### config.mk
export PLATFORM = asap7
export DESIGN_NAME = dw_conv_scheduler
export DESIGN_NICKNAME = d
export VERILOG_FILES = /design/src/rtl/dw_pkg.sv /design/src/rtl/dw_fetch_counter.sv /design/src/rtl/dw_conv_scheduler.sv
export SDC_FILE = /design/constraint.sdc
export NUM_CORES = 1
export LEC_CHECK = 0
export BUFFER_PORTS_ARGS = -buffer_cell BUFx2_ASAP7_75t_R
export CAP_MARGIN = 10
export CORE_MARGIN = 1
export CORE_UTILIZATION = 30
export CORNER = BC
export CTS_CLUSTER_DIAMETER = 15
export DETAILED_ROUTE_END_ITERATION = 10
export MAX_ROUTING_LAYER = M5
export SYNTH_ARGS = -nofsm -noshare
export SYNTH_HDL_FRONTEND = slang
export SYNTH_SLANG_ARGS = --single-unit
export TNS_END_PERCENT = 1
### constraint.sdc
# times in ps, capacitances in fF
create_clock -name clk -period 270 [get_ports clk]
set_input_delay 54 -clock clk [delete_from_list [all_inputs] [get_ports clk]]
set_output_delay 54 -clock clk [all_outputs]
set_load 5 [all_outputs]
### src/rtl/dw_pkg.sv
// rtl/dw_pkg.sv - shared state encoding and width helpers for the depthwise conv scheduler
package dw_pkg;

  typedef enum logic [2:0] {
    ST_IDLE,
    ST_ARM,
    ST_STREAM,
    ST_DRAIN,
    ST_FINISH
  } dw_state_e;

  // Width of the ARM/DRAIN cycle counter; wide enough for any practical TIMEOUT.
  localparam int DW_CNT_W = 32;

  function automatic int dw_width(input int n);
    return (n > 1) ? $clog2(n) : 1;
  endfunction

  localparam int DW_DEF_ADDR_W = dw_width(112 * 112 * 16);
  localparam int DW_DEF_CH_W   = dw_width(16);

endpackage

### src/rtl/dw_fetch_counter.sv
// rtl/dw_fetch_counter.sv - c/x/y fetch coordinate walker, channel fastest, then x, then y
module dw_fetch_counter
  import dw_pkg::*;
#(
  parameter int CHANNELS  = 16,
  parameter int IN_WIDTH  = 112,
  parameter int IN_HEIGHT = 112
) (
  input  logic                                            clk,
  input  logic                                            rst,
  input  logic                                            i_clear,
  input  logic                                            i_adv,
  output logic [dw_width(CHANNELS)-1:0]                   o_ch,
  output logic [dw_width(IN_WIDTH*IN_HEIGHT*CHANNELS)-1:0] o_addr,
  output logic                                            o_last
);

  localparam int CH_W   = dw_width(CHANNELS);
  localparam int X_W    = dw_width(IN_WIDTH);
  localparam int Y_W    = dw_width(IN_HEIGHT);
  localparam int ADDR_W = dw_width(IN_WIDTH * IN_HEIGHT * CHANNELS);

  localparam logic [CH_W-1:0] C_LAST = CH_W'(CHANNELS - 1);
  localparam logic [X_W-1:0]  X_LAST = X_W'(IN_WIDTH - 1);
  localparam logic [Y_W-1:0]  Y_LAST = Y_W'(IN_HEIGHT - 1);

  logic [CH_W-1:0]   r_c;
  logic [X_W-1:0]    r_x;
  logic [Y_W-1:0]    r_y;
  logic [ADDR_W-1:0] r_addr;
  logic              w_c_wrap;
  logic              w_x_wrap;
  logic              w_y_wrap;

  assign w_c_wrap = (r_c == C_LAST);
  assign w_x_wrap = (r_x == X_LAST);
  assign w_y_wrap = (r_y == Y_LAST);
  assign o_last   = w_c_wrap && w_x_wrap && w_y_wrap;
  assign o_ch     = r_c;
  assign o_addr   = r_addr;

  // With channel fastest, (y*W+x)*C+c is simply the running fetch index,
  // so the address advances in lockstep instead of needing multipliers.
  always_ff @(posedge clk) begin
    if (rst || i_clear) begin
      r_c    <= '0;
      r_x    <= '0;
      r_y    <= '0;
      r_addr <= '0;
    end else if (i_adv) begin
      r_addr <= o_last ? '0 : r_addr + ADDR_W'(1);
      if (w_c_wrap) begin
        r_c <= '0;
        if (w_x_wrap) begin
          r_x <= '0;
          r_y <= w_y_wrap ? '0 : r_y + Y_W'(1);
        end else begin
          r_x <= r_x + X_W'(1);
        end
      end else begin
        r_c <= r_c + CH_W'(1);
      end
    end
  end

endmodule

### src/rtl/dw_conv_scheduler.sv
// rtl/dw_conv_scheduler.sv - streams one feature-map layer into the depthwise conv engine
module dw_conv_scheduler
  import dw_pkg::*;
#(
  parameter int N          = 16,
  parameter int CHANNELS   = 16,
  parameter int IN_WIDTH   = 112,
  parameter int IN_HEIGHT  = 112,
  parameter int ARM_CYCLES = 64,
  parameter int TIMEOUT    = 4096
) (
  input  logic                                            clk,
  input  logic                                            rst,
  input  logic                                            i_start,
  input  logic                                            i_stall,
  output logic                                            o_fm_rd,
  output logic [dw_width(IN_WIDTH*IN_HEIGHT*CHANNELS)-1:0] o_fm_addr,
  input  logic [N-1:0]                                    i_fm_data,
  output logic                                            o_conv_en,
  output logic [N-1:0]                                    o_conv_data,
  output logic [dw_width(CHANNELS)-1:0]                   o_conv_ch,
  output logic                                            o_conv_valid,
  input  logic                                            i_conv_done,
  input  logic                                            i_conv_vout,
  output logic                                            o_busy,
  output logic                                            o_layer_done,
  output logic                                            o_error,
  output logic [31:0]                                     o_out_count
);

  localparam int CH_W   = dw_width(CHANNELS);
  localparam int ADDR_W = dw_width(IN_WIDTH * IN_HEIGHT * CHANNELS);

  localparam logic [DW_CNT_W-1:0] ARM_LAST = DW_CNT_W'(ARM_CYCLES - 1);
  localparam logic [DW_CNT_W-1:0] TO_LAST  = DW_CNT_W'(TIMEOUT - 1);

  dw_state_e           r_state;
  dw_state_e           w_next;
  logic [DW_CNT_W-1:0] r_cyc;
  logic                r_rd_d;
  logic [CH_W-1:0]     r_ch_d;
  logic                r_error;
  logic [31:0]         r_out_count;

  logic                w_fm_rd;
  logic                w_last;
  logic                w_clear;
  logic                w_timeout;
  logic                w_busy;
  logic                w_conv_en;
  logic                w_layer_done;
  logic [CH_W-1:0]     w_ch;
  logic [ADDR_W-1:0]   w_addr;

  dw_fetch_counter #(
    .CHANNELS (CHANNELS),
    .IN_WIDTH (IN_WIDTH),
    .IN_HEIGHT(IN_HEIGHT)
  ) u_fetch (
    .clk    (clk),
    .rst    (rst),
    .i_clear(w_clear),
    .i_adv  (w_fm_rd),
    .o_ch   (w_ch),
    .o_addr (w_addr),
    .o_last (w_last)
  );

  always_ff @(posedge clk) begin
    if (rst) begin
      r_state <= ST_IDLE;
    end else begin
      r_state <= w_next;
    end
  end

  always_comb begin
    w_next       = r_state;
    w_fm_rd      = 1'b0;
    w_clear      = 1'b0;
    w_timeout    = 1'b0;
    w_busy       = 1'b1;
    w_conv_en    = 1'b0;
    w_layer_done = 1'b0;
    case (r_state)
      ST_IDLE: begin
        w_busy = 1'b0;
        if (i_start) begin
          w_next  = ST_ARM;
          w_clear = 1'b1;
        end
      end
      ST_ARM: begin
        w_conv_en = 1'b1;
        if (r_cyc == ARM_LAST) begin
          w_next = ST_STREAM;
        end
      end
      ST_STREAM: begin
        w_conv_en = 1'b1;
        w_fm_rd   = !i_stall;
        if (w_fm_rd && w_last) begin
          w_next = ST_DRAIN;
        end
      end
      ST_DRAIN: begin
        // A done arriving on the timeout cycle is a clean finish.
        w_conv_en = 1'b1;
        if (i_conv_done) begin
          w_next = ST_FINISH;
        end else if (r_cyc == TO_LAST) begin
          w_next    = ST_FINISH;
          w_timeout = 1'b1;
        end
      end
      ST_FINISH: begin
        w_layer_done = 1'b1;
        w_next       = ST_IDLE;
      end
      default: begin
        w_next = ST_IDLE;
      end
    endcase
  end

  always_ff @(posedge clk) begin
    if (rst) begin
      r_cyc       <= '0;
      r_rd_d      <= 1'b0;
      r_ch_d      <= '0;
      r_error     <= 1'b0;
      r_out_count <= '0;
    end else begin
      // r_cyc counts cycles spent in the current state; ARM and DRAIN use it.
      r_cyc  <= (w_next != r_state) ? '0 : r_cyc + DW_CNT_W'(1);
      r_rd_d <= w_fm_rd;
      if (w_fm_rd) begin
        r_ch_d <= w_ch;
      end
      if (w_clear) begin
        r_error     <= 1'b0;
        r_out_count <= '0;
      end else begin
        if (w_timeout || (i_conv_done && (r_state == ST_ARM || r_state == ST_STREAM))) begin
          r_error <= 1'b1;
        end
        if (w_busy && i_conv_vout && (r_out_count != 32'hFFFF_FFFF)) begin
          r_out_count <= r_out_count + 32'd1;
        end
      end
    end
  end

  // Read data is passed straight through in the cycle after the fetch.
  assign o_conv_data  = r_rd_d ? i_fm_data : '0;
  assign o_conv_valid = r_rd_d;
  assign o_conv_ch    = r_ch_d;
  assign o_fm_rd      = w_fm_rd;
  assign o_fm_addr    = w_addr;
  assign o_conv_en    = w_conv_en;
  assign o_busy       = w_busy;
  assign o_layer_done = w_layer_done;
  assign o_error      = r_error;
  assign o_out_count  = r_out_count;

endmodule

==> results of run 1 <==
## Yosys cell counts (7+ instances only)
cell type    n
DFFHQNx1   109
INVx1       77
AND3x1      44
AND2x2      36
OR4x1       30
NAND2x1     29
OR3x1       29
OAI21x1     27
AND4x1      24
BUFx2       22
AO21x1      21
OR2x2       21
NOR2x1      16
OA211x2     16
OR5x1       15
OA21x2      14
XNOR2x2     14
AND4x2      13
AOI21x1      8
XOR2x2       8
NOR3x1       7
## timing repair
action                                  CTS  global route
cloned                                    0             0
gates resized for setup                   3             0
endpoints found under the setup margin    1             1
pin swaps                                 0             1
setup buffers                             0             3
hold endpoints to repair                  0             0
## final timing paths
| kind | depth (start not counted) | from | endpoint |
|---|---|---|---|
| worst max-delay path | 4 | r_state[1] | o_fm_rd |
| worst min-delay path | 2 | rst | o_conv_ch[0] |
| worst max register to register | 5 | u_fetch.r_x[1] | r_cyc[31] |
| worst min register to register | 1 | u_fetch.r_y[6] | u_fetch.r_y[6] |
## routing by layer
layer	share of wire	wire [µm]
M5	0.046	72
M2	0.42	651
M4	0.056	87
M6	0	0
M7	0	0
M3	0.48	742
## flip-flops by register name, indices dropped and copies added, names as in the netlist
| signal | count |
|---|---|
| r_cyc | 32 |
| u_fetch.r_y | 7 |
| r_state | 3 |
| o_error | 1 |
| o_conv_ch | 4 |
| u_fetch.o_addr | 18 |
| o_conv_valid | 1 |
| u_fetch.r_x | 7 |
| u_fetch.o_ch | 4 |
| o_out_count | 32 |
## final cells by class
| class | instances | area [µm²] |
|---|---|---|
| sequential | 109 | 31.8 |
| multi-input combinational | 404 | 43.3 |
| fill | 1273 | 172 |
| timing repair buffer | 116 | 8.79 |
| clock inverter | 6 | 0.875 |
| clock buffer | 10 | 1.04 |
| tap | 120 | 3.50 |
| inverter | 77 | 3.38 |
## power by group through the flow
| stage | Combinational (mW) | Sequential (mW) | Clock [mW] |
|---|---|---|---|
| after floorplan | 0.0339 | 0.633 | 0 |
| after global placement | 0.0475 | 0.633 | 0 |
| after detailed placement | 0.0475 | 0.634 | 0 |
| after CTS | 0.0476 | 0.609 | 0.348 |
| after global routing | 0.0498 | 0.609 | 0.365 |
| final | 0.0467 | 0.609 | 0.341 |
## per-stage QoR
| stage | util | area, µm² | hold slack [ps] | cells |
|---|---|---|---|---|
| floorplan | - | 80.8 | 36.4 | 619 |
| global placement | 0.341 | 90.4 | 37.4 | 823 |
| detailed placement | 0.341 | 90.4 | 37.7 | 823 |
| CTS | 0.349 | 92.4 | 13.8 | 839 |
| global route | 0.350 | 92.6 | 13.1 | 842 |
| finish | 0.350 | 92.6 | 16.0 | 842 |
## kinds of logic after synthesis
family,count (synthesis),share of synthesized area
AO/OA/AOI/OAI,103,0.156
XOR/XNOR,22,0.0436
buffers and inverters,106,0.0720
flip-flops,109,0.393
AND/OR/NAND/NOR,279,0.336
==> impl_results.md, run 1 <==
* Run status: finished clean
* Commonest cells after routing, fill and taps aside: DFFHQNx1 (108), BUFx2 (97), INVx1 (76)
* Setup violators final at 0
* Library cell occupying the most area in the post-synthesis netlist: DFFHQNx1
* Setup clock skew after layout at 4.51 ps
* Horizontal die dimension at between 15 and 20 µm
* Maximum clock insertion buffer count at 2
* Warning count from the yosys run at 1
* Average wire per cell in the routed design at about 1.8 µm
* Number of violations of the max-capacitance limit at 0
* Clock Power Share at 0.342
* First-pass iteration count of the detailed router at 3
* Floorplan row count at 60
* Final HPWL DP at between 1000 and 1500 µm
* Most frequent standard cell in the layout excluding fill and tap cells: DFFHQNx1
* Clock slew at the register clock pins of the worst setup and hold paths at 25 ps
* Ys flop type: DFFHQNx1
* Leakage power at between 50 and 60 nW
* Vias per inst at between 6 and 7
* Floorplan Core Area at ~270 µm²
* # clock sinks at between 100 and 150
* DR iter-0 viols at between 100 and 150
* TritonCTS Buffers at 9
* Type of destination of the critical path: output pin
* GR peak layer: M2
* Total power of the final layout at between 0.9 and 1 mW
* Net count reported at finish at 739
* Switching part of the total power at 0.262
* Crit Path Max Fanout at 9
* # H-tree levels at 3
* Stage delay of the slowest cell on the critical path at around 44 ps
* Fin crit share at 0.947
* M4 track demand over resource in global routing at 0.0177
* Final RePlAce weighted congestion at 0.569
* Top-Level Pins at between 90 and 100
* Minimum setup slack after placement at between 30 and 40 ps
* Time the final worst path needs with I/O delays and setup at roughly 260 ps
* Via Count at 5627
* Aggregate negative setup slack at 0 ps
* M2 track utilization from global routing at 0.128
* Kind of start point of the critical path: register
* Count of input and output buffers at 97
* Average footprint of a synthesized cell at between 0.1 and 0.15 µm²
* Area Overhead vs Synth at 14.6%
* Highest Clock Rate at 3.91 GHz
* Crit path max-delay cell type: DFFHQNx1
* Total length of routed wires at 1550 µm
* Fraction of M3 tracks used by global routing at 0.109
* Combinational share of power at 0.047
* Worst min-delay path class: in2reg
* Leading post-synthesis cells by cell area: DFFHQNx1 (39%), AND3x1 (4.8%), INVx1 (4.2%)
* Internal power contribution at between 0.7 and 0.8 mW
* Endpoints failing hold at 0
* Overall die area at 339 µm²
* Power dissipated by switching net loads at about 0.26 mW
* Unrepaired setup endpoints after global routing: false
* Post-route DRC violation count at 0
* Worst supply voltage drop on vdd at roughly 0.0037 V
* Combined area of all synthesized cells at approximately 81 µm²
* Ratio of cells with drive above 1 in the final layout at 0.375
* Total global routing track utilization at 0.0734
* Class of the most critical setup path: reg2out
* Largest net degree at the start of global routing at 42
* Sequential share of power at 0.611
* Series of cell instances along the critical path: BUFx3 -> OR4x2 -> INVx2 -> BUFx2
* Clock root buffer: BUFx4
* Number of library cell types mapped by synthesis at 35
* Sequential share of the synthesized area at 0.393
* Share of flip-flops with an asynchronous set or reset after synthesis at 0
* Category of cells accounting for the largest share of critical-path delay: buffers and inverters
* Reg2Reg Setup Slack at between 30 and 40 ps
* Critical path data required time at ~220 ps
* CTS tree: built
* Transition time of the tightest slew-check pin at 100 ps
* Cell count after synthesis at approximately 620
* Post-layout worst setup margin at ~14 ps
* Critical Path AT at 202 ps
* Net Count, Synth at about 640
* Global-route wire length before repair at ~2600 µm
* Clock latency of the later-clocked register in the worst-skew pair at between 50 and 60 ps
* Hold buffers post-CTS at 0
* Critical path buffers and inverters at 3
* Max-slew violation count at 0
* Max transition margin at 0.686
* Die boundary height at about 18 µm
* Post-route ant nets at 0
* Total overflow reported by the global router at 0
* Count of antenna diodes in the layout at 0
* Seq cells post-synth at 109
* Vias in the first global route at roughly 5.4k
* Top-area cell type share of the netlist area at 0.393
* Initial Util at 0.305
* Power per Cell Area at roughly 11000 nW/µm²
Note: power is estimated with default switching activity, not from simulation.
==> run 2: changes to the inputs <==
ABC_AREA = 1   (was not set)
==> run 2 against run 1 <==
Largest cell class unchanged. Sequential share of layout area down 4.3 points. Die area is 13% higher. Synthesized area grew 15%. Largest power group unchanged. Sequential cell count unchanged. Setup slack worse by 2.0 ps. Clock-buffer cell count down 1. Cell area increased by 14%. Non-clock buffer count shrank 4. Via count increased by 5.5%. Clock power up 3%. Cell count up 17%.
==> impl_results.md, run 2 <==
* Run status: finished clean
* Top-Level Pins at 98
* Post-route DRC violation count at 0
* Worst supply voltage drop on vdd at ~0.0027 V
* Seq cells post-synth at about 110
* Count of input and output buffers at 97
* Reg2Reg Setup Slack at roughly 18 ps
* Floorplan Core Area at slightly above 300 µm²
* Clock latency of the later-clocked register in the worst-skew pair at about 54 ps
* Floorplan row count at 64
* Total overflow reported by the global router at 0
* Combined area of all synthesized cells at between 90 and 100 µm²
* Transition time of the tightest slew-check pin at roughly 73 ps
* Horizontal die dimension at between 15 and 20 µm
* Final HPWL DP at around 1300 µm
* Average footprint of a synthesized cell at around 0.12 µm²
* Minimum setup slack after placement at 19.9 ps
* Post-route ant nets at 0
* Die boundary height at around 20 µm
* RR Startpoint: o_out_count[0]
* Most frequent standard cell in the layout excluding fill and tap cells: DFFHQNx1
* Setup violators final at 0
* Max-slew violation count at 0
* Most numerous cell types in the synthesized netlist: DFFHQNx1 (109), INVx1 (108), NAND2x1 (97), NOR2x1 (96), AND3x1 (50)
* Global-route wire length before repair at 2680 µm
* # H-tree levels at 3
* Commonest cells after routing, fill and taps aside: DFFHQNx1 (109), INVx1 (108), NAND2x1 (97), BUFx2 (97), NOR2x1 (95)
* Net Count, Synth at 771
* # clock sinks at ~110
* Crit Path Max Fanout at 12
* Highest Clock Rate at 3.88 GHz
* Sequential share of the synthesized area at 0.343
* Max transition margin at 0.770
* Critical path data required time at 216 ps
* CTS tree: built
* Hold buffers post-CTS at 0
* Endpoint of the worst register-to-register path: o_out_count[9]
* Initial Util at 0.306
* CP startpoint: r_state[1]
* Time the final worst path needs with I/O delays and setup at 258 ps
* TritonCTS Buffers at 9
* Cell count after synthesis at around 750
* Unrepaired setup endpoints after global routing: false
* Vias per inst at about 6
* Clock slew at the register clock pins of the worst setup and hold paths at 25 ps
* Fin crit share at 0.955
* Area Overhead vs Synth at 14.0%
* Endpoints failing hold at 0
* Net count reported at finish at around 900
* Total length of routed wires at around 1600 µm
* Overall die area at 384 µm²
* Power per Cell Area at ~9800 nW/µm²
* Final RePlAce weighted congestion at about 0.56
* Via Count at between 5k and 6k
* Vias in the first global route at just under 6k
* Critical Path AT at between 200 and 250 ps
* Maximum clock insertion buffer count at 2
* Share of flip-flops with an asynchronous set or reset after synthesis at 0
* Number of library cell types mapped by synthesis at 32
* Ratio of cells with drive above 1 in the final layout at 0.304
* Worst min-delay path class: in2reg
* Total global routing track utilization at 0.0687
* Most numerous cell in the Yosys netlist: DFFHQNx1
* DR iter-0 viols at between 80 and 90
* Average wire per cell in the routed design at ~1.7 µm
* Aggregate negative setup slack at 0 ps
* Leading post-synthesis cells by cell area: DFFHQNx1 (34%), NAND2x1 (9.1%), NOR2x1 (9.1%)
* Worst hold margin at approximately 9.9 ps
* Ys flop type: DFFHQNx1
* End of the critical path: o_fm_rd
* Type of destination of the critical path: output pin
* Top-area cell type share of the netlist area at 0.343
* Kind of start point of the critical path: register
* Class of the most critical setup path: reg2out
* R2R cell count at 9
* Warning count from the yosys run at 1
* First-pass iteration count of the detailed router at 3
* Largest net degree at the start of global routing at 27
* Count of antenna diodes in the layout at 0
* Number of violations of the max-capacitance limit at 0
* Library cell occupying the most area in the post-synthesis netlist: DFFHQNx1
* Post-layout worst setup margin at approximately 12 ps
* Clock root buffer: BUFx4
* Leakage power at between 60 and 70 nW
* Setup clock skew after layout at between 5 and 6 ps
-- run 2: cell types whose count changed in the layout (fill, tap and decap cells not counted), moves of 12 or more --
| cell | previous run | this run |
|---|---|---|
| INVx1 | 76 | 108 |
| OR2x2 | 21 | 3 |
| AND4x2 | 13 | 0 |
| XOR2x2 | 8 | 39 |
| OR4x1 | 29 | 7 |
| AND4x1 | 24 | 11 |
| OA211x2 | 16 | 4 |
| OR5x1 | 15 | 2 |
| NAND2x1 | 29 | 97 |
| OR3x1 | 29 | 3 |
| AOI21x1 | 8 | 46 |
| NOR2x1 | 16 | 95 |
-- run 2: worst min-delay path by stage --
stage,to,start,slack [ps],cells after the start
2_1_floorplan,u_fetch.r_x[2],u_fetch.r_x[2],35,1
3_3_place_gp,u_fetch.r_x[2],u_fetch.r_x[2],36,1
3_5_place_dp,u_fetch.r_x[2],u_fetch.r_x[2],36,1
4_1_cts,r_state[0],rst,8,2
5_1_grt,r_state[0],rst,8,2
6_report,r_state[0],rst,10,2
-- run 2: worst max-delay path, stage by stage (launching register included) --
cell	delay (ps)
DFFHQNx1	43
INVx1	9
NAND2x1	13
OR2x2	21
NOR2x2	17
BUFx6f	22
BUFx2	22
-- run 2: metal layers --
layer,share of wire,up-vias,global-route usage,routed length [µm]
M6,0,0,-,0
M1,-,2553,-,-
M3,0.46,183,0.102,757
M4,0.044,86,0.0145,72
M5,0.045,0,0.0186,74
M7,0,-,-,0
M2,0.45,3117,0.122,727
-- run 2: power by group --
group,switching (mW),leakage [nW],internal (mW)
Clock,0.244,1.34,0.108
Combinational,0.0540,46.3,0.0244
Sequential,0.00211,18.0,0.606
Total,0.300,65.6,0.738
-- run 2: cell families after synthesis --
family,count (synthesis),share of synthesized area
and+or+nand+nor,354,0.368
xor gates and xnor gates,49,0.0847
AOI/OAI and AO/OA,101,0.124
DFF,109,0.343
buffers and inverters,136,0.0803
-- run 2: cell type report --
type                    count  area (µm²)
repair buffers            112        8.73
inverters                 117        5.35
multi-input cells         504        53.6
well taps                 128        3.73
clock buffers               9       0.919
clock inverters             7        1.65
fillers                  1517         198
flip-flops and latches    109        31.8
-- run 2: metrics by stage --
stage | std cells | total power [mW] | util | area [µm²]
after floorplan | 749 | 0.701 | - | 92.8
after global placement | 969 | 0.713 | 0.340 | 103
after detailed placement | 969 | 0.713 | 0.340 | 103
after CTS | 986 | 1.05 | 0.349 | 106
after global routing | 986 | 1.07 | 0.349 | 106
final | 986 | 1.04 | 0.349 | 106
-- run 2: timing repair --
action | in CTS | in global routing
setup buffers | 1 | 0
gates resized for setup | 1 | 2
endpoints found under the setup margin | 1 | 1
